--- src/rtl/accum_pkg.sv ---
// Shared defaults for the accumulator window sampler and its FIFO.
package accum_pkg;

    localparam int unsigned ACC_N     = 4;
    localparam int unsigned ACC_WIN   = 4;
    localparam int unsigned ACC_DEPTH = 4;

    function automatic int unsigned count_width(input int unsigned depth);
        return $clog2(depth + 1);
    endfunction

endpackage

--- src/rtl/accum_window_sampler_sync_fifo.sv ---
// Synchronous FIFO; head is presented combinationally and reads 0 when empty.
module sync_fifo
    import accum_pkg::*;
#(
    parameter int unsigned N     = ACC_N,
    parameter int unsigned DEPTH = ACC_DEPTH
) (
    input  logic                            Clk,
    input  logic                            Resetn,
    input  logic                            Push,
    input  logic                            Pop,
    input  logic [N-1:0]                    Din,
    output logic [N-1:0]                    Dout,
    output logic                            Full,
    output logic                            Empty,
    output logic [count_width(DEPTH)-1:0]   Count
);

    localparam int unsigned PW = $clog2(DEPTH);
    localparam int unsigned CW = count_width(DEPTH);

    logic [N-1:0]  mem [DEPTH];
    logic [PW-1:0] wr_ptr;
    logic [PW-1:0] rd_ptr;
    logic          do_push;
    logic          do_pop;

    assign Full  = (Count == CW'(DEPTH));
    assign Empty = (Count == '0);

    // A push into a full FIFO is still accepted when the head leaves on the same edge.
    assign do_pop  = Pop && !Empty;
    assign do_push = Push && (!Full || do_pop);

    assign Dout = Empty ? '0 : mem[rd_ptr];

    always_ff @(posedge Clk) begin
        if (do_push) begin
            mem[wr_ptr] <= Din;
        end
    end

    always_ff @(posedge Clk or negedge Resetn) begin
        if (!Resetn) begin
            wr_ptr <= '0;
            rd_ptr <= '0;
            Count  <= '0;
        end else begin
            if (do_push) begin
                wr_ptr <= wr_ptr + 1'b1;
            end
            if (do_pop) begin
                rd_ptr <= rd_ptr + 1'b1;
            end
            case ({do_push, do_pop})
                2'b10:   Count <= Count + 1'b1;
                2'b01:   Count <= Count - 1'b1;
                default: Count <= Count;
            endcase
        end
    end

endmodule

--- src/rtl/accum_window_sampler.sv ---
// Samples an upstream accumulator every WIN enables and queues the per-window sum.
module accum_window_sampler
    import accum_pkg::*;
#(
    parameter int unsigned N     = ACC_N,
    parameter int unsigned WIN   = ACC_WIN,
    parameter int unsigned DEPTH = ACC_DEPTH
) (
    input  logic                            Clk,
    input  logic                            Resetn,
    input  logic                            En,
    input  logic [N-1:0]                    Q,
    input  logic                            Clr_Ovf,
    input  logic                            Out_Ready,
    output logic [N-1:0]                    Out_Data,
    output logic                            Out_Valid,
    output logic [count_width(DEPTH)-1:0]   Count,
    output logic                            Overflow
);

    localparam int unsigned WW = $clog2(WIN);
    localparam logic [WW-1:0] LAST = WW'(WIN - 1);

    logic [WW-1:0] win_cnt;
    logic          capture_pending;
    logic [N-1:0]  prev;
    logic [N-1:0]  sum;
    logic          pop;
    logic          full;
    logic          empty;
    logic          drop;

    assign sum       = Q - prev;
    assign Out_Valid = !empty;
    assign pop       = Out_Valid && Out_Ready;
    assign drop      = capture_pending && full && !pop;

    always_ff @(posedge Clk or negedge Resetn) begin
        if (!Resetn) begin
            win_cnt         <= '0;
            capture_pending <= 1'b0;
        end else begin
            // Q lags En by one edge, so the sample is taken the cycle after the last enable.
            capture_pending <= En && (win_cnt == LAST);
            if (En) begin
                win_cnt <= (win_cnt == LAST) ? '0 : win_cnt + 1'b1;
            end
        end
    end

    always_ff @(posedge Clk or negedge Resetn) begin
        if (!Resetn) begin
            prev     <= '0;
            Overflow <= 1'b0;
        end else begin
            if (capture_pending) begin
                prev <= Q;
            end
            if (drop) begin
                Overflow <= 1'b1;
            end else if (Clr_Ovf) begin
                Overflow <= 1'b0;
            end
        end
    end

    sync_fifo #(
        .N     (N),
        .DEPTH (DEPTH)
    ) u_fifo (
        .Clk    (Clk),
        .Resetn (Resetn),
        .Push   (capture_pending),
        .Pop    (pop),
        .Din    (sum),
        .Dout   (Out_Data),
        .Full   (full),
        .Empty  (empty),
        .Count  (Count)
    );

endmodule

--- config.mk ---
export PLATFORM = asap7
export DESIGN_NAME = accum_window_sampler
export DESIGN_NICKNAME = d
export VERILOG_FILES = /design/src/rtl/accum_pkg.sv /design/src/rtl/accum_window_sampler_sync_fifo.sv /design/src/rtl/accum_window_sampler.sv
export SDC_FILE = /design/constraint.sdc
export NUM_CORES = 1
export LEC_CHECK = 0
export BUFFER_PORTS_ARGS = -buffer_cell BUFx2_ASAP7_75t_R
export CORE_MARGIN = 1.5
export CORE_UTILIZATION = 50
export CORNER = WC
export CTS_CLUSTER_DIAMETER = 20
export DETAILED_ROUTE_END_ITERATION = 16
export PLACE_DENSITY = 0.69
export SETUP_SLACK_MARGIN = 15.0
export SYNTH_ARGS = -nofsm -noshare
export SYNTH_HDL_FRONTEND = slang
export SYNTH_SLANG_ARGS = --single-unit
--- constraint.sdc ---
# times in ps, capacitances in fF
create_clock -name Clk -period 691 [get_ports Clk]
set_input_delay 138.2 -clock Clk [delete_from_list [all_inputs] [get_ports Clk]]
set_output_delay 138.2 -clock Clk [all_outputs]
set_load 5 [all_outputs]
Word level (Yosys, flattened, before mapping) --
Memories as Yosys holds them, arrays and structs flattened. Cells that the tools add are included. Widths: inputs -> output; s select.
Word-level totals: output and inout bits 9, bits in writable memories 16, memories kept 1, input bits 9, register bits after elaboration 15
Operators by class: add/sub/neg operators 6, eq/ne operators 4, reductions and logical operators 13, muxes and demuxes 7
Memories:
- u_fifo.mem | depth 4, width 4, rd ports 1, clocked after Yosys merged registers in 0, write ports 1, RTL line accum_window_sampler_sync_fifo.sv:22 | logic [N-1:0] mem [DEPTH];
Operators with widths (count):
- $add 2x1->2 const B | 3
- $logic_and 1x1->1 | 6
- $pmux 3 s2 | 1
- $eq 2x2->1 const B | 2
- $mux 1 | 4
- $mux 4 | 1
- $reduce_bool 2->1 | 2
- $sub 4x4->4 | 1
- $add 3x1->3 const B | 1
- $eq 3x3->1 const B | 1
- $logic_not 1->1 | 3
- $logic_not 3->1 | 1
- $sub 3x1->3 const B | 1
- $eq 2x1->1 const B | 1
- $mux 2 | 1
- $logic_or 1x1->1 | 1

Depth between registers and ports, before layout --
depth after elaboration 8, mapped depth 8, mapped depth without buffers 8

By module --
A second synthesis with hierarchy kept.
Unflattened totals: cells, all modules 190, area total of the unflattened synthesis 25.690 µm²
By module, submodules not included:
- sync_fifo | area each 18.662 µm², seq. area each 7.319 µm², cells each 143, instances 1
- accum_window_sampler | area each 7.028 µm², seq. area each 3.033 µm², cells each 47, instances 1

Worst setup path after synthesis --
Ideal clock, no wire load.
path kind input port to flip-flop, from input Q[0], to memory u_fifo.mem[1][3] (netlist name), buffers on the path 0, stages on the path 8, arrival time 417.5 ps, slack 245.3 ps, cells stage by stage NOR2x1 FAx1 INVx1 FAx1 XNOR2x2 XNOR2x2 AND3x1 AO21x2
Between the ends: word-level cells in the longest chain between the ends 1
Ends and longest elaborated chain:
- start: declaration | RTL line accum_window_sampler.sv:12 | input logic [N-1:0] Q,
- $sub 4x4->4 | RTL line accum_window_sampler.sv:33 | assign sum = Q - prev;
- end: declaration | RTL line accum_window_sampler_sync_fifo.sv:22
No other way between the ends.

Worst setup path in the final report --
from register u_fifo.rd_ptr[0], to output Out_Data[2]
Between the ends: word-level cells in the longest chain between the ends 2
Ends and longest elaborated chain:
- start: declaration | RTL line accum_window_sampler_sync_fifo.sv:24 | logic [PW-1:0] rd_ptr;
- start signal: assignment | RTL line accum_window_sampler_sync_fifo.sv:53 | rd_ptr <= rd_ptr + 1'b1;
- $mem_v2 4x4
- $mux 4 | RTL line accum_window_sampler_sync_fifo.sv:35 | assign Dout = Empty ? '0 : mem[rd_ptr];
- end: declaration | RTL line accum_window_sampler.sv:15 | output logic [N-1:0] Out_Data,
No other way between the ends.

==> key figures <==
Setup path
  – Worst EP arrival: between 400 and 500 ps
  – Critical path startpoint category: register
  – CP Capture Type: output pin
  – Crit Path Category: reg -> out
  – Setup crit start: u_fifo.rd_ptr[0]$_DFFE_PN0P_
  – Reg2reg start: prev[0]$_DFFE_PN0P_
  – R2R depth: 6
  – Crit-path max FO: 15
  – Required time worst endpoint: approximately 550 ps

Synth
  – Cell variety after synth: 28
  – Seq/Total Area, Yosys: 0.433
  – Synthesized cell area: about 24 sq um
  – Avg Inst Size Synth: between 0.1 and 0.15 sq um
  – Xor and xnor area share after synthesis: 0.0604
  – Adder-Cell Fraction of Synth Area: 0.0171
  – Area fraction in and, or, nand and nor cells after synthesis: 0.197
  – Compound-Gate Fraction of Synth Area: 0.200
  – Seq cells post-synth: 31
  – Largest family of logic cells by synthesized area: compound AO/OA/AOI/OAI gates
  – Mapped Cells: 173
  – Yosys Warn Count: 1

Placed design
  – Final HPWL DP: roughly 300 microns
  – IO Port Bufs: 17
  – Dpl ws: 180 ps
  – GP Congestion: just over 0.5
  – Dpl cells: 245

Clocking
  – CTS buffer count: 5
  – Root Buffer: BUFx2
  – Clock Sinks: 31
  – Worst-Skew Late Latency: 77 ps
  – CTS tree: built
  – H-tree depth: 2
  – Max clock buf depth: 2
  – Post-CTS setup buffer count: 0
  – Post-cts sizing count: 0
  – Hold Buf Count CTS: 0
  – Clock-pin slew on the worst setup and hold paths: 49 ps

Die
  – Boundary pin count: 18
  – Core box area: approximately 46 sq um
  – Die width: between 9 and 10 microns
  – Chip height: around 9.9 microns
  – Die area: between 90 and 100 sq um
  – Initial Utilization: 0.516
  – Row cnt: 25

Power and ir drop
  – Sequential share of power: 0.419
  – Pint: roughly 0.13 mW
  – Switch share: 0.375
  – Fraction of power consumed by the clock network: 0.111
  – Combinational power share: 0.470
  – Psw: 0.0800 mW
  – Leak: roughly 260 nW
  – Pwr dens: a little under 8000 nW/um^2
  – Pwr Total: approximately 0.21 mW
  – Peak VDD IR: around 0.0014 V

Timing
  – Finish-stage setup viols: 0
  – RSZ-0062 raised after global routing: no
  – Fin crit period: 570 ps
  – Slew headroom: 0.474
  – Slew @ Worst Pin: 168 ps
  – Period utilization: 0.825
  – Fmax: 1.75 GHz
  – Aggregate negative setup slack: 0 ps
  – Skew final: roughly 8.4 ps
  – Slew Limit Fails: 0
  – Worst setup margin: 121 ps
  – Hold Vio Cnt, Final: 0

Detailed routing
  – Routed wl M3: ~200 microns
  – Top layer in use: M5
  – Initial DRC count: 23
  – Routed length per instance: around 1.5 microns
  – Vias: about 1500
  – Vias per cell: a little under 6
  – ANT nets after route: 0
  – Post-Route WL: 386 microns
  – M4 WL post-DR: around 25 microns
  – Wire length on M2: 150 microns
  – DRT Pass-1 Iters: 5
  – DRC viols: 0

Worst hold path
  – Worst Hold Class: in -> async

Global route
  – GRT Total Usage: 0.0515
  – Number of global-route vias before repair: 1454
  – Largest net degree at the start of global routing: 16
  – First-pass GRT wire length: around 640 microns
  – GR Overflow Total: 0

Finish
  – N_diodes: 0
  – Fin nets: between 200 and 250
  – Share of cells above drive strength 1: 0.345
  – Filler-free cell count of the finished design: 253
  – Layout area overhead: 12.2%

Outcome
  – Status: finished clean

Job
  – Max-Cap Viols: 0
[synth_stat cells]
| library cell | number | area share |
|---|---|---|
| NAND2x2 | 2 | 0.012 |
| OA211x2 | 10 | 0.049 |
| BUFx4f | 1 | 0.0049 |
| TIEHIx1 | 1 | 0.0018 |
| INVx2 | 1 | 0.0024 |
| DFFHQNx1 | 16 | 0.20 |
| NAND2x1 | 21 | 0.077 |
| AND2x2 | 3 | 0.011 |
| OA21x2 | 13 | 0.056 |
| AO21x2 | 4 | 0.017 |
| AO221x1 | 1 | 0.0061 |
| OR4x1 | 2 | 0.0085 |
| INVx1 | 23 | 0.042 |
| AO21x1 | 9 | 0.033 |
| DFFASRHQNx1 | 15 | 0.24 |
| OAI21x1 | 4 | 0.020 |
| OR2x2 | 1 | 0.0037 |
| AOI21x1 | 2 | 0.0098 |
| AO211x2 | 1 | 0.0098 |
| BUFx6f | 4 | 0.024 |
| FAx1 | 2 | 0.017 |
| BUFx3 | 2 | 0.0073 |
| OR3x1 | 4 | 0.015 |
| AND4x1 | 1 | 0.0043 |
| BUFx2 | 3 | 0.0092 |
| AND3x1 | 9 | 0.033 |
| XNOR2x2 | 9 | 0.060 |
| NOR2x1 | 9 | 0.033 |
[per-stage QoR]
step           utilization  hold slack (ps)  cell area (sq um)
6_report             0.579             61.2               26.8
5_1_grt              0.579             56.5               26.8
4_1_cts              0.579             61.4               26.8
3_5_place_dp         0.565             84.0               26.2
3_3_place_gp         0.565             81.0               26.2
2_1_floorplan            -             79.0               24.5
[final cells by class]
class / instances / area [sq um]
fill: 271 / 19.5
multi-input combinational: 107 / 11.3
sequential: 31 / 10.4
tap: 50 / 1.46
timing repair buffer: 18 / 1.31
inverter: 24 / 1.06
tie: 15 / 0.656
clock buffer: 7 / 0.554
clock inverter: 1 / 0.0729
[cell usage in the layout (no fill, tap or decap)]
master / instances
AND2x2: 3
AOI21x1: 2
NOR2x1: 9
AND3x1: 9
AO211x2: 1
OA21x2: 13
FAx1: 2
DFFASRHQNx1: 15
OA211x2: 10
NAND2x2: 2
AO21x2: 4
OR4x1: 2
OAI21x1: 4
BUFx2: 24
OR3x1: 4
XNOR2x2: 9
INVx3: 1
AND4x1: 1
INVx2: 1
TIEHIx1: 15
AO21x1: 9
AO221x1: 1
INVx1: 23
OR2x2: 1
NAND2x1: 21
BUFx4f: 1
DFFHQNx1: 16
[power groups by stage]
stage                     logic (mW)  clock network (mW)  registers, mW
after floorplan               0.0952                   0         0.0858
after global placement        0.0990                   0         0.0904
after detailed placement       0.101                   0         0.0912
after CTS                      0.101              0.0239         0.0896
after global routing           0.105              0.0255         0.0910
final                          0.100              0.0236         0.0894
[registers in the layout, indices dropped and copies added, names as in the netlist]
register,flops
Overflow,1
capture_pending,1
prev,4
u_fifo.Count,3
u_fifo.mem,16
u_fifo.rd_ptr,2
u_fifo.wr_ptr,2
win_cnt,2
[cells by family (layout without fill, tap and decap cells)]
group / Yosys count / after routing
compound gates: 44 / 44
xor+xnor: 9 / 9
fa+ha+maj: 2 / 2
buf+inv: 34 / 50
flops: 31 / 31
other cells: 1 / 15
simple gates: 52 / 52
[path summary, 6_finish.rpt]
| kind | to | slack (ps) |
|---|---|---|
| max | Out_Data[2] | 121 |
| min | prev[2]$_DFFE_PN0P_ | 61 |
| max reg2reg | u_fifo.mem[2][2]$_DFFE_PP_ | 235 |
| min reg2reg | Overflow$_DFFE_PN0P_ | 83 |
| max in group asynchronous | u_fifo.rd_ptr[0]$_DFFE_PN0P_ | 593 |
| min in group Clk | Overflow$_DFFE_PN0P_ | 67 |
[critical path: stages, from the launching register on]
cell         delay, ps
DFFASRHQNx1         92
BUFx2               64
INVx1               49
NAND2x1             18
OA211x2             54
OA21x2              37
BUFx2               41
[per-layer routing]
layer / global-route usage / up-vias
M1: - / 598
M4: 0.0234 / 15
M6: 0 / 0
M7: 0 / -
M5: 0.0174 / 0
M3: 0.107 / 60
M2: 0.102 / 823
Power figures use the tool's default switching activity.
